## config.mk

```make
export PLATFORM = asap7
export DESIGN_NAME = pipe_stage_skid
export DESIGN_NICKNAME = d
export VERILOG_FILES = /design/src/rtl/pipe_stage_skid.sv
export SDC_FILE = /design/constraint.sdc
export NUM_CORES = 1
export LEC_CHECK = 0
export BUFFER_PORTS_ARGS = -buffer_cell BUFx2_ASAP7_75t_R
export CORE_MARGIN = 3
export CORE_UTILIZATION = 40
export CORNER = TC
export CTS_CLUSTER_DIAMETER = 20
export DETAILED_ROUTE_END_ITERATION = 16
export GPL_ROUTABILITY_DRIVEN = 0
export REMOVE_ABC_BUFFERS = 1
export SETUP_SLACK_MARGIN = 40.0
export SLEW_MARGIN = 20
export SYNTH_ARGS = -nofsm -noshare
export SYNTH_HDL_FRONTEND = slang
export SYNTH_SLANG_ARGS = --single-unit
```

## constraint.sdc

```tcl
# times in ps, capacitances in fF
create_clock -name clk -period 420 [get_ports clk]
set_input_delay 42 -clock clk [delete_from_list [all_inputs] [get_ports clk]]
set_output_delay 42 -clock clk [all_outputs]
set_load 5 [all_outputs]
```

## src/rtl/pipe_stage_skid.sv

```systemverilog
// -----------------------------------------------------------------------------
// pipe_stage_skid
//
// Generic pipeline-stage register. It moves a data payload and a control
// payload between two stages with a valid/ready handshake. It replaces the
// fixed IF/ID, ID/EX, EX/MEM and MEM/WB registers.
//
// With SKID_EN=1 the stage holds up to two beats: a main register and a skid
// register. in_ready then comes straight from a flop. With SKID_EN=0 the stage
// is a single register, and in_ready passes out_ready through combinationally.
//
// A flush clears the valid bits and returns the control fields to CTRL_RST.
// The data fields are left untouched, just as a stage clear only drops the
// write-enable style bits. A saturating counter records the cycles in which
// the head beat is held back by the downstream stage.
//
// Ports
//   clk        in   clock, rising edge
//   reset_n    in   asynchronous active-low reset
//   flush      in   synchronous stage clear; ranks just below reset
//   in_valid   in   upstream beat valid
//   in_ready   out  stage can take a beat this cycle
//   in_data    in   upstream data payload  [DATA_W]
//   in_ctrl    in   upstream control payload [CTRL_W]
//   out_valid  out  head beat valid
//   out_ready  in   downstream takes the head beat
//   out_data   out  head data payload      [DATA_W]
//   out_ctrl   out  head control payload   [CTRL_W]
//   stall_cnt  out  saturating count of out_valid & ~out_ready cycles [CNT_W]
//   cnt_clr    in   synchronous clear of stall_cnt
// -----------------------------------------------------------------------------
module pipe_stage_skid #(
    parameter int                DATA_W   = 32,
    parameter int                CTRL_W   = 8,
    parameter logic [CTRL_W-1:0] CTRL_RST = '0,
    parameter int                SKID_EN  = 1,
    parameter int                CNT_W    = 16
) (
    input  logic              clk,
    input  logic              reset_n,
    input  logic              flush,
    input  logic              in_valid,
    output logic              in_ready,
    input  logic [DATA_W-1:0] in_data,
    input  logic [CTRL_W-1:0] in_ctrl,
    output logic              out_valid,
    input  logic              out_ready,
    output logic [DATA_W-1:0] out_data,
    output logic [CTRL_W-1:0] out_ctrl,
    output logic [CNT_W-1:0]  stall_cnt,
    input  logic              cnt_clr
);

    // The encoding is {out_valid, skid_valid}. Bit 1 is the head-valid flag.
    typedef enum logic [1:0] {
        ST_EMPTY = 2'b00,
        ST_FULL1 = 2'b10,
        ST_FULL2 = 2'b11
    } state_t;

    state_t              state_q, state_d;
    logic [DATA_W-1:0]   main_data_q, main_data_d;
    logic [CTRL_W-1:0]   main_ctrl_q, main_ctrl_d;
    logic [CNT_W-1:0]    stall_cnt_q, stall_cnt_d;

    // Skid register contents as seen by the main-register logic.
    logic [DATA_W-1:0]   skid_data;
    logic [CTRL_W-1:0]   skid_ctrl;

    logic                acc;
    logic                pop;

    assign out_valid = (state_q != ST_EMPTY);
    assign acc       = in_valid & in_ready;
    assign pop       = out_valid & out_ready;

    assign out_data  = main_data_q;
    assign out_ctrl  = main_ctrl_q;
    assign stall_cnt = stall_cnt_q;

    // -------------------------------------------------------------------------
    // Main register and occupancy state
    // -------------------------------------------------------------------------
    always_comb begin
        state_d     = state_q;
        main_data_d = main_data_q;
        main_ctrl_d = main_ctrl_q;

        unique case (state_q)
            ST_EMPTY: begin
                if (acc) begin
                    main_data_d = in_data;
                    main_ctrl_d = in_ctrl;
                    state_d     = ST_FULL1;
                end
            end
            ST_FULL1: begin
                if (pop && acc) begin
                    main_data_d = in_data;
                    main_ctrl_d = in_ctrl;
                end else if (pop) begin
                    state_d = ST_EMPTY;
                end else if (acc) begin
                    // Without a skid register, acc here already implies pop,
                    // so this branch is only reachable when SKID_EN=1.
                    if (SKID_EN != 0) begin
                        state_d = ST_FULL2;
                    end
                end
            end
            ST_FULL2: begin
                // in_ready is low here, so only the skid-to-main move happens.
                if (pop) begin
                    main_data_d = skid_data;
                    main_ctrl_d = skid_ctrl;
                    state_d     = ST_FULL1;
                end
            end
            default: begin
                state_d = ST_EMPTY;
            end
        endcase

        // A flush drops every beat, including one accepted in this cycle.
        // The data field keeps its old contents.
        if (flush) begin
            state_d     = ST_EMPTY;
            main_data_d = main_data_q;
            main_ctrl_d = CTRL_RST;
        end
    end

    always_ff @(posedge clk or negedge reset_n) begin
        if (!reset_n) begin
            state_q     <= ST_EMPTY;
            main_data_q <= '0;
            main_ctrl_q <= CTRL_RST;
        end else begin
            state_q     <= state_d;
            main_data_q <= main_data_d;
            main_ctrl_q <= main_ctrl_d;
        end
    end

    // -------------------------------------------------------------------------
    // Optional skid register
    // -------------------------------------------------------------------------
    generate
        if (SKID_EN != 0) begin : g_skid
            logic [DATA_W-1:0] skid_data_q, skid_data_d;
            logic [CTRL_W-1:0] skid_ctrl_q, skid_ctrl_d;
            logic              skid_valid;
            logic              skid_load;

            assign skid_valid = (state_q == ST_FULL2);
            // in_ready comes only from the state flop, so out_ready never
            // reaches it combinationally.
            assign in_ready   = ~skid_valid;
            // The skid register catches a beat that arrives while the head is
            // stuck.
            assign skid_load  = (state_q == ST_FULL1) & acc & ~pop;

            always_comb begin
                skid_data_d = skid_data_q;
                skid_ctrl_d = skid_ctrl_q;
                if (skid_load) begin
                    skid_data_d = in_data;
                    skid_ctrl_d = in_ctrl;
                end
                if (flush) begin
                    skid_data_d = skid_data_q;
                    skid_ctrl_d = CTRL_RST;
                end
            end

            always_ff @(posedge clk or negedge reset_n) begin
                if (!reset_n) begin
                    skid_data_q <= '0;
                    skid_ctrl_q <= CTRL_RST;
                end else begin
                    skid_data_q <= skid_data_d;
                    skid_ctrl_q <= skid_ctrl_d;
                end
            end

            assign skid_data = skid_data_q;
            assign skid_ctrl = skid_ctrl_q;
        end else begin : g_noskid
            // A single register can take a new beat whenever its current
            // beat leaves in the same cycle.
            assign in_ready  = ~out_valid | out_ready;
            assign skid_data = '0;
            assign skid_ctrl = CTRL_RST;
        end
    endgenerate

    // -------------------------------------------------------------------------
    // Stall counter
    // -------------------------------------------------------------------------
    always_comb begin
        stall_cnt_d = stall_cnt_q;
        if (cnt_clr) begin
            stall_cnt_d = '0;
        end else if (out_valid && !out_ready && (stall_cnt_q != {CNT_W{1'b1}})) begin
            stall_cnt_d = stall_cnt_q + CNT_W'(1);
        end
    end

    always_ff @(posedge clk or negedge reset_n) begin
        if (!reset_n) begin
            stall_cnt_q <= '0;
        end else begin
            stall_cnt_q <= stall_cnt_d;
        end
    end

endmodule
```

# Word-level counts from Yosys, hierarchy flattened
# Index checks and enable logic that the tools add are counted.
# totals
ff_bits	98
input_bits	46
out_inout_bits	58
elab_cells	59
# op_classes
addsub	1
eq_ne	11
muxes	20
n_bitwise	7
reduce_logical	14
# op_table
op	count
32-bit 2-to-1 mux	3
32-bit one-hot mux with 3 select lines	1
8-bit 2-to-1 mux	6
16-bit 2-to-1 mux	2
8-bit one-hot mux with 3 select lines	1
16-bit by 1-bit adder with 16-bit output (second input constant)	1
16-bit inequality test (second input constant)	1
2-bit 2-to-1 mux	6
3-bit inequality test (second input constant)	4
4-bit AND reduction	2
2-bit inequality test (second input constant)	3
2-bit one-hot mux with 3 select lines	1
2-bit nonzero test	3
5-bit AND reduction	1
1-bit bitwise AND	4
2-bit == test (second input constant)	2
4-bit inequality test (second input constant)	1
4-bit nonzero test	1
1-bit logical AND	3
1-bit inverter	3
3-bit nonzero test	1
2-bit zero test	1
2-bit AND reduction	1
1-bit zero test	1

# Depth between registers and ports, before layout
# Gate-level depths: netlist of the first run.
# depth
depth_word	8
depth_mapped	7
ltp_nobuf	5

# Worst setup path after synthesis of the first run
# No wires, ideal clock.
# synth_timing
path_type	register to register
from	reg stall_cnt_q[13], in the netlist stall_cnt[13]
to	reg stall_cnt_q[1], in the netlist stall_cnt[1]
setup_time_ps	19.9
t_arrival_ps	241.5
required_ps	400.1
path_slack_ps	158.7
stages_incl_launch_ff	5
n_path_buf	0
synth_period_minus_slack_ps	261.3
path_cell_list	DFFASRHQNx1 > OR4x2 > OR4x2 > NAND3x1 > AND3x2
# synth_via
elab_chain_len	3
# synth_rtl
item	line_no	text
start: declaration	64	logic [CNT_W-1:0] stall_cnt_q, stall_cnt_d;
start signal: assignment	213	stall_cnt_q <= stall_cnt_d;
16-bit inequality test	204	end else if (out_valid && !out_ready && (stall_cnt_q != {CNT_W{1'b1}})) begin
1-bit logical AND	204	
2-bit nonzero test (no source line)	-	
# Every way passes these cells.
# A chain may end at the register's enable or synchronous reset.

# Worst setup path in the final report of the first run
# layout_timing
from	reg state_q[0]
to	out in_ready
# layout_via
elab_chain_len	2
# layout_rtl
item	line_no	text
start: declaration	61	state_t state_q, state_d;
start signal: assignment	139	state_q <= state_d;
2-bit == test	155	assign skid_valid = (state_q == ST_FULL2);
1-bit inverter	158	assign in_ready = ~skid_valid;
end: declaration	43	output logic in_ready,
# Every way passes these cells.

==> results.cfg, run 1 <==
[clock_network]
clk_path_buf_depth = 2
numClockSinks = 98
clk_latency_ps = 67
postCtsHoldBufs = 33
htree_num_levels = 3
clk_pin_slew_worst_paths_ps = 28
cts_buffers = 9
cts_tree = done
cts_setup_buffers = 0
cts_resized = 0
clockRootBuffer = BUFx4

[synth]
synth-seq-cells = 98
synth-simple-area-share = 0.162
synth_warnings = 1
ys_seq_area_frac = 0.484
syn_area_um2 = 76.8
synth_comb_area_leader = compound AO/OA/AOI/OAI gates
ys_types = 29
syn_inst = 551
synth_fa_ha_area_frac = 0
synth.avg_cell_area_um2 = 0.139
synth_xor_area_frac = 0
synth_compound_area_frac = 0.254

[route]
viasPerCell = 6.61
dr.pass1.iters = 4
wl_per_cell_um = 2.19
drc = 0
routed_wl_um = 1910
antenna_left = 0
drt_iter0_markers = 117
vias = 5761

[timing]
worstMarginPinSlew_ps = 196
max_freq_mhz = 2790
rsz0062_at_grt = no
maxSlewHeadroom = 0.388
setup_viol = 0
hold_viol = 0
min_period_over_period = 0.853
timing.hold.ws_ps = 2.63
skew_ps = 5.23
drv_slew = 0
period_needed_ps = 358

[critical_path]
r2r-end = g_skid.skid_data_q[24]$_DFFE_PN0P_
end_kind = output pin
r2r_setup_slack_ps = 97
arrival_ps = 316
startpoint = state_q[0]$_DFFE_PN0P_
crit_type = reg2out
timing.rr.start = state_q[0]$_DFFE_PN0P_
cp.required_ps = 378
cp-start-kind = flop
path_max_fanout = 21
r2r_cells = 6

[power]
combPwrFrac = 0.317
ir_drop_v = 0.00180
p_leak_nw = 62.8
p_total_w = 0.000679
p_per_area_nw_per_um2 = 7260
switching_share = 0.344
clkPwrFrac = 0.239
p_seq_frac = 0.444
p_int_w = 0.000445
power.switching_w = 0.000233

[finish]
final_common_cell = BUFx2
layout_common_cells = BUFx2, OA21x2, DFFASRHQNx1, TIEHIx1, INVx1
antennaDiodeCount = 0
areaGrowthSynthToFinish_pct = 21.8
final_nets = 812
drive_above_1_share = 0.393

[flow_run]
cap_violations = 0

[floorplanning]
dieArea_um2 = 394
rows = 50
die_height_um = 19.9
dieWidth_um = 19.9
core_area_um2 = 187
initial_core_util = 0.411
pin_count = 104

[placement]
dp_hpwl_um = 1350
portBuffers = 103

[global_route]
grt_pass1_wl_um = 2950
track_usage = 0.0583
gr-total-overflow = 0
grt_pass1_vias = 5428
grt_max_degree = 65

[hold_path]
min_path_type = in2reg
min_to = state_q[1]$_DFFE_PN0P_
whs_path_depth = 3
hold_start = in_valid

[status]
status = completed
sequential cells by signal, summed over array words and instances, names as in the netlist:
| name | count |
|---|---|
| out_data | 32 |
| g_skid.skid_data_q | 32 |
| state_q | 2 |
| g_skid.skid_ctrl_q | 8 |
| stall_cnt | 16 |
| out_ctrl | 8 |
layout make-up:
type                       instances  area, um2
fill                            1028       93.1
sequential                        98       37.1
multi-input combinational        314       32.0
timing repair buffer             150       11.3
tie                               98       4.29
inverter                          95       4.17
tap                              100       2.92
clock buffer                      13       1.55
clock inverter                     3      0.248
power groups by stage:
stage | clock [W] | sequential [W] | combinational, W
floorplan | 0 | 0.000309 | 0.000152
global placement | 0 | 0.000308 | 0.000209
detailed placement | 0 | 0.000308 | 0.000211
CTS | 0.000166 | 0.000301 | 0.000218
global route | 0.000175 | 0.000304 | 0.000228
finish | 0.000162 | 0.000301 | 0.000215
Yosys cell counts (all sizes together):
master / count / area (um2)
OA21: 110 / 11.2
NOR2: 6 / 0.525
AND4: 2 / 0.219
OR5: 1 / 0.117
AND2: 3 / 0.262
AOI21: 3 / 0.350
AND3: 7 / 0.642
AOI211: 5 / 0.875
AO21: 41 / 3.59
NOR3: 5 / 0.802
OAI21: 13 / 1.52
OR4: 46 / 4.75
DFFASRHQN: 98 / 37.1
OR3: 7 / 0.612
AO31: 2 / 0.467
NAND2: 49 / 4.34
INV: 95 / 4.17
NAND3: 1 / 0.160
TIEHI: 1 / 0.0437
OA211: 13 / 1.52
BUF: 43 / 3.44
critical path, stage by stage, from the launching register on:
cell         delay [ps]
DFFASRHQNx1          78
BUFx3                45
NOR2x1               24
INVx1                44
BUFx2                45
how the worst max path moves through the flow:
stage / to / slack, ps / cells past startpoint
2_1_floorplan: g_skid.skid_data_q[0]$_DFFE_PN0P_ / -127 / 3
3_3_place_gp: out_data[30]$_DFFE_PN0P_ / 120 / 5
3_5_place_dp: out_data[10]$_DFFE_PN0P_ / 115 / 5
4_1_cts: in_ready / 66 / 4
5_1_grt: in_ready / 49 / 4
6_report: in_ready / 62 / 4
cell families (layout without fill, tap and decap cells):
logic type,count (synthesis),after routing
DFF,98,98
AOI/OAI and AO/OA,187,187
buffers and inverters,138,261
other,1,98
and+or+nand+nor,127,127
per-layer routing:
metal / track usage / routed length (um)
M7: 0 / 0
M6: 0 / 0
M5: 0.0188 / 73
M4: 0.0302 / 240
M3: 0.108 / 866
M2: 0.129 / 726
stage by stage:
| stage | cell area (um2) | setup TNS [ps] | instances | util | setup WS, ps |
|---|---|---|---|---|---|
| 2_1_floorplan | 77.6 | -7264 | 605 | - | -127 |
| 3_3_place_gp | 89.3 | 0 | 821 | 0.478 | 120 |
| 3_5_place_dp | 89.3 | 0 | 821 | 0.478 | 115 |
| 4_1_cts | 93.5 | 0 | 870 | 0.501 | 66.4 |
| 5_1_grt | 93.5 | 0 | 871 | 0.501 | 49.4 |
| 6_report | 93.5 | 0 | 871 | 0.501 | 61.6 |
(Power assumes the default switching activity.)
==> run 2: changes to the inputs <==
--- a/config.mk
+++ b/config.mk
@@ -12,6 +12,7 @@
 export CTS_CLUSTER_DIAMETER = 20
 export DETAILED_ROUTE_END_ITERATION = 16
 export GPL_ROUTABILITY_DRIVEN = 0
+export PLACE_DENSITY = 0.7
 export REMOVE_ABC_BUFFERS = 1
 export SETUP_SLACK_MARGIN = 40.0
 export SLEW_MARGIN = 20
==> run 2 against run 1 <==
Sequential power about the same; non-clock buffer count down 1; via count up 1.2%; final cell count down 0.34%; first-iteration DRC count up 32%; register-to-register slack worse by 11 ps; global-route usage down 0.19 points; clock power down 9%; worst setup slack better by 12 ps.
==> results.cfg, run 2 (same netlist as run 1, synthesis figures left out) <==
[status]
status = completed

[placement]
placed_area_um2 = 89.0
dp_hpwl_um = 1300
portBuffers = 103
place_ws_ps = 102

[finish]
antennaDiodeCount = 0
final_cell_area_um2 = 93.2
fillers = 992
areaGrowthSynthToFinish_pct = 21.4
final_nets = 811
regArea_um2 = 37.1
final_common_cell = BUFx2
multiInputGateArea_um2 = 32.0
layout_common_cells = BUFx2, OA21x2, DFFASRHQNx1, TIEHIx1, INVx1
drive_above_1_share = 0.392

[critical_path]
arrival_ps = 304
cpPeakStageDelay_ps = 88
cp.required_ps = 378
r2r_setup_slack_ps = 86
cp_slowest_cell = DFFASRHQNx1
end_kind = output pin
crit_type = reg2out
worst-path-buf-inv = 3
cp-start-kind = flop
critPathTopFamily = buffers and inverters
crit_chain = BUFx6f, NOR2x1, INVx2, BUFx2
path_max_fanout = 42

[floorplanning]
initial_core_util = 0.411
dieArea_um2 = 394
core_area_um2 = 187
pin_count = 104
dieWidth_um = 19.9
rows = 50
die_height_um = 19.9

[power]
p_leak_nw = 62.2
ir_drop_v = 0.00191
p_per_area_nw_per_um2 = 7130
p_total_w = 0.000664

[route]
viasPerCell = 6.72
routed_wl_um = 1860
antenna_left = 0
dr_wl_m4_um = 291
drt_iter0_markers = 155
wl_per_cell_um = 2.14
highest_layer = M5
vias = 5829
m2Wirelength_um = 674
m3_length_um = 821
dr.pass1.iters = 4
drc = 0

[global_route]
gr-total-overflow = 0
grt_pass1_wl_um = 2880
grt_pass1_vias = 5391
grt_max_degree = 65
track_usage = 0.0564

[clock_network]
clk_pin_slew_worst_paths_ps = 27
clk_path_buf_depth = 2
clk_latency_ps = 66
htree_num_levels = 3
clockRootBuffer = BUFx4
cts_tree = done
cts_buffers = 9
numClockSinks = 98

[timing]
rsz0062_at_grt = no
period_needed_ps = 346
worstMarginPinSlew_ps = 239
max_freq_mhz = 2890
skew_ps = 5.05
setup_viol = 0
maxSlewHeadroom = 0.254
hold_viol = 0
setup_ws_ps = 73.8
drv_slew = 0
min_period_over_period = 0.824

[flow_run]
cap_violations = 0

[hold_path]
min_path_type = in2async
==> run 2: cell count changes in the layout (fill, tap and decap cells not counted), sizes merged <==
| cell | before | now |
|---|---|---|
| INV | 98 | 97 |
| BUF | 163 | 161 |
==> run 2: worst register-to-register path: cells and delay by family, from the launching register on <==
kind,cells,stage delay (ps)
buffers and inverters,2,94
AOI/OAI and AO/OA,2,73
DFF,1,88
and+or+nand+nor,2,74
==> run 2: repair_timing <==
item,CTS,global route
endpoints found under the setup margin,0,1
hold buffers,35,2
setup buffers,0,0
gates resized for setup,0,1
endpoints found under the hold margin,83,2
==> run 2: path summary, 6_finish.rpt <==
kind | startpoint | endpoint | depth (start not counted)
worst max-delay path | state_q[1]$_DFFE_PN0P_ | in_ready | 4
worst min-delay path | reset_n | out_data[6]$_DFFE_PN0P_ | 2
worst max register to register | state_q[1]$_DFFE_PN0P_ | out_data[22]$_DFFE_PN0P_ | 6
worst min register to register | out_ctrl[5]$_DFFE_PN0P_ | out_ctrl[5]$_DFFE_PN0P_ | 1
max in group asynchronous | reset_n | out_data[29]$_DFFE_PN0P_ | 3
min in group clk | in_valid | state_q[1]$_DFFE_PN0P_ | 3
==> run 2: metrics by stage <==
step / TNS [ps] / hold WS [ps] / utilization / instances
4_1_cts: 0 / 1.91 / 0.499 / 866
2_1_floorplan: -7264 / 20.8 / - / 605
3_5_place_dp: 0 / 57.0 / 0.477 / 817
3_3_place_gp: 0 / 57.1 / 0.477 / 817
6_report: 0 / 2.90 / 0.499 / 868
5_1_grt: 0 / 0.00464 / 0.499 / 868
==> run 2: final cells by class <==
class,count,share of cell area
flip-flops and latches,98,0.399
clock inverters,2,0.00156
repair buffers,149,0.120
inverters,95,0.0449
well taps,100,0.0313
tie cells,98,0.0460
clock buffers,12,0.0147
multi-input cells,314,0.343
==> run 2: routing by layer <==
| metal | global-route usage | up-vias |
|---|---|---|
| M6 | 0 | 0 |
| M3 | 0.102 | 380 |
| M5 | 0.0177 | 0 |
| M2 | 0.124 | 3218 |
| M4 | 0.0338 | 60 |
| M1 | - | 2171 |
| M7 | 0 | - |
==> run 2: power by group <==
part | internal, W | total (W) | switching [W]
clock | 0.0000610 | 0.000148 | 0.0000872
sequential | 0.000278 | 0.000301 | 0.0000232
combinational | 0.0000971 | 0.000215 | 0.000118
==> run 3: changes to the inputs <==
--- a/config.mk
+++ b/config.mk
@@ -5,6 +5,7 @@
 export SDC_FILE = /design/constraint.sdc
 export NUM_CORES = 1
 export LEC_CHECK = 0
+export ABC_AREA = 1
 export BUFFER_PORTS_ARGS = -buffer_cell BUFx2_ASAP7_75t_R
 export CORE_MARGIN = 3
 export CORE_UTILIZATION = 40
==> constraint.sdc (replaced) <==
# times in ps, capacitances in fF
create_clock -name clk -period 340 [get_ports clk]
set_input_delay 34 -clock clk [delete_from_list [all_inputs] [get_ports clk]]
set_output_delay 34 -clock clk [all_outputs]
set_load 5 [all_outputs]
==> run 3 against run 2 <==
Sequential power increased by 83%; via count is 0.96% lower; clock skew decreased by 0.12 ps; highest routed layer unchanged; register-to-register slack lost 45 ps; global-route usage is 0.34 points lower; sequential share of layout area fell by 3.8 points; design area grew 10%; combinational power grew to 3.1 times the previous value; critical path depth increased by 5; synthesized cell count increased by 3.6%; non-clock buffer count increased by 54; sequential cell count did not move; critical path type is now reg2reg.
==> results.cfg, run 3 <==
[global_route]
grt_max_degree = 39
grt_pass1_vias = 5257
track_usage = 0.0530
gr-total-overflow = 0
grt_pass1_wl_um = 2780

[timing]
rsz0062_at_grt = yes
worstMarginPinSlew_ps = 118
min_period_over_period = 0.878
hold_viol = 0
period_needed_ps = 299
max_freq_mhz = 3350
drv_slew = 0
timing.hold.ws_ps = 3.46
maxSlewHeadroom = 0.630
setup_viol = 0
skew_ps = 4.94
finalSetupTns_ps = 0

[power]
p_seq_frac = 0.389
clkPwrFrac = 0.142
p_int_w = 0.000819
p_leak_nw = 67.1
ir_drop_v = 0.00392
switching_share = 0.422
p_per_area_nw_per_um2 = 13800
power.switching_w = 0.000598
combPwrFrac = 0.468

[floorplanning]
pin_count = 104
dieArea_um2 = 406
die_height_um = 20.1
initial_core_util = 0.413
core_area_um2 = 194
dieWidth_um = 20.1
rows = 51

[clock_network]
clk_path_buf_depth = 2
htree_num_levels = 3
numClockSinks = 98
cts_tree = done
cts_buffers = 9
clockRootBuffer = BUFx4
clk_pin_slew_worst_paths_ps = 31
clk_latency_ps = 67

[critical_path]
path_max_fanout = 21
cp-start-kind = flop
cpPeakStageDelay_ps = 66
r2r_cells = 9
startpoint = state_q[1]$_DFFE_PN0P_
cp.required_ps = 389
r2r-end = out_data[21]$_DFFE_PN0P_
timing.rr.start = state_q[1]$_DFFE_PN0P_
r2r_setup_slack_ps = 41
worst-path-buf-inv = 3
critPathTopFamily = simple AND/OR/NAND/NOR gates
crit_chain = BUFx3, NOR2x2, NOR2x1, AOI21x1, INVx2, NAND2x2, BUFx12f, NAND2x1, OAI21x1
end_kind = flop
arrival_ps = 347
crit_end = out_data[21]$_DFFE_PN0P_
cp.depth = 9
crit_type = reg2reg
cp_slowest_cell = DFFASRHQNx1

[route]
viasPerCell = 6.01
routed_wl_um = 1840
drt_iter0_markers = 132
vias = 5773
dr.pass1.iters = 3
antenna_left = 0
drc = 0
wl_per_cell_um = 1.92

[finish]
areaGrowthSynthToFinish_pct = 28.5
final_cell_area_um2 = 103
fillers = 1071
layout_common_cells = BUFx2, DFFASRHQNx1, TIEHIx1, NOR2x1
final_nets = 899
post-route-util = 0.530
antennaDiodeCount = 0
drive_above_1_share = 0.294
regArea_um2 = 37.1
final_common_cell = BUFx2
multiInputGateArea_um2 = 36.4

[synth]
synth_area_leaders = DFFASRHQNx1, NOR2x1, AO21x1
ys.flop_type = DFFASRHQNx1
async_flop_share = 1.00
synth.avg_cell_area_um2 = 0.140
ys_types = 27
yosysTopAreaCellShare = 0.464
yosys.area.top_type = DFFASRHQNx1
synth-seq-cells = 98
synth_commonest_cells = DFFASRHQNx1, NOR2x1, INVx1
yosysMostFrequentCell = DFFASRHQNx1
synth_warnings = 1
syn_area_um2 = 80.1
syn_inst = 571
ys_seq_area_frac = 0.464

[placement]
portBuffers = 103
dp_hpwl_um = 1300
placed_area_um2 = 94.1

[status]
status = completed

[hold_path]
min_path_type = in2reg

[flow_run]
cap_violations = 0
-- run 3: cell type report --
class | count | share of cell area
sequential | 98 | 0.361
tie | 98 | 0.0416
multi-input combinational | 356 | 0.353
tap | 102 | 0.0289
inverter | 87 | 0.0392
timing repair buffer | 203 | 0.159
clock inverter | 4 | 0.00397
clock buffer | 12 | 0.0133
-- run 3: stage by stage --
| step | worst slack [ps] | total power, W | std cells |
|---|---|---|---|
| after global routing | 33.7 | 0.00148 | 960 |
| after CTS | 36.9 | 0.00142 | 945 |
| after global placement | 27.3 | 0.00119 | 860 |
| final | 41.4 | 0.00142 | 960 |
| after detailed placement | 18.2 | 0.00120 | 860 |
| after floorplan | -200 | 0.00104 | 639 |
-- run 3: worst min path at each step --
stage | endpoint | start | cells past startpoint
3_5_place_dp | out_ctrl[0]$_DFFE_PN0P_ | out_ctrl[0]$_DFFE_PN0P_ | 1
3_3_place_gp | out_ctrl[2]$_DFFE_PN0P_ | out_ctrl[2]$_DFFE_PN0P_ | 1
2_1_floorplan | g_skid.skid_ctrl_q[0]$_DFFE_PN0P_ | reset_n | 0
6_report | g_skid.skid_data_q[7]$_DFFE_PN0P_ | in_data[7] | 3
5_1_grt | g_skid.skid_data_q[19]$_DFFE_PN0P_ | in_data[19] | 3
4_1_cts | g_skid.skid_data_q[27]$_DFFE_PN0P_ | in_data[27] | 3
-- run 3: metal layers --
metal | vias to the layer above | global-route usage | wire (um)
M1 | 2263 | - | -
M2 | 3173 | 0.109 | 667
M3 | 256 | 0.104 | 879
M4 | 81 | 0.0218 | 175
M5 | 0 | 0.0261 | 120
M6 | 0 | 0 | 0
M7 | - | 0 | 0
-- run 3: logic make-up after synthesis --
logic type / share of synthesized area
other: 0.000546
XOR/XNOR: 0.0120
flip-flops: 0.464
buffers and inverters: 0.0816
AND/OR/NAND/NOR: 0.230
AO/OA/AOI/OAI: 0.212
-- run 3: power groups by stage --
stage	Combinational [W]	Sequential [W]	Clock, W
3_3_place_gp	0.000629	0.000565	0
3_5_place_dp	0.000634	0.000567	0
6_report	0.000664	0.000552	0.000202
2_1_floorplan	0.000480	0.000560	0
4_1_cts	0.000661	0.000554	0.000206
5_1_grt	0.000701	0.000560	0.000216
-- run 3: what timing repair did --
item                                    in CTS  in global routing
hold buffers                                62                 10
pin swaps                                    2                  1
endpoints found under the hold margin      111                 10
gates resized for setup                      8                 10
setup buffers                                6                  3
cloned                                       1                  2
endpoints found under the setup margin      42                 37
-- run 3: tightest hold or removal path: stages --
cell	delay, ps
BUFx2	15
BUFx2	19
AO21x1	21
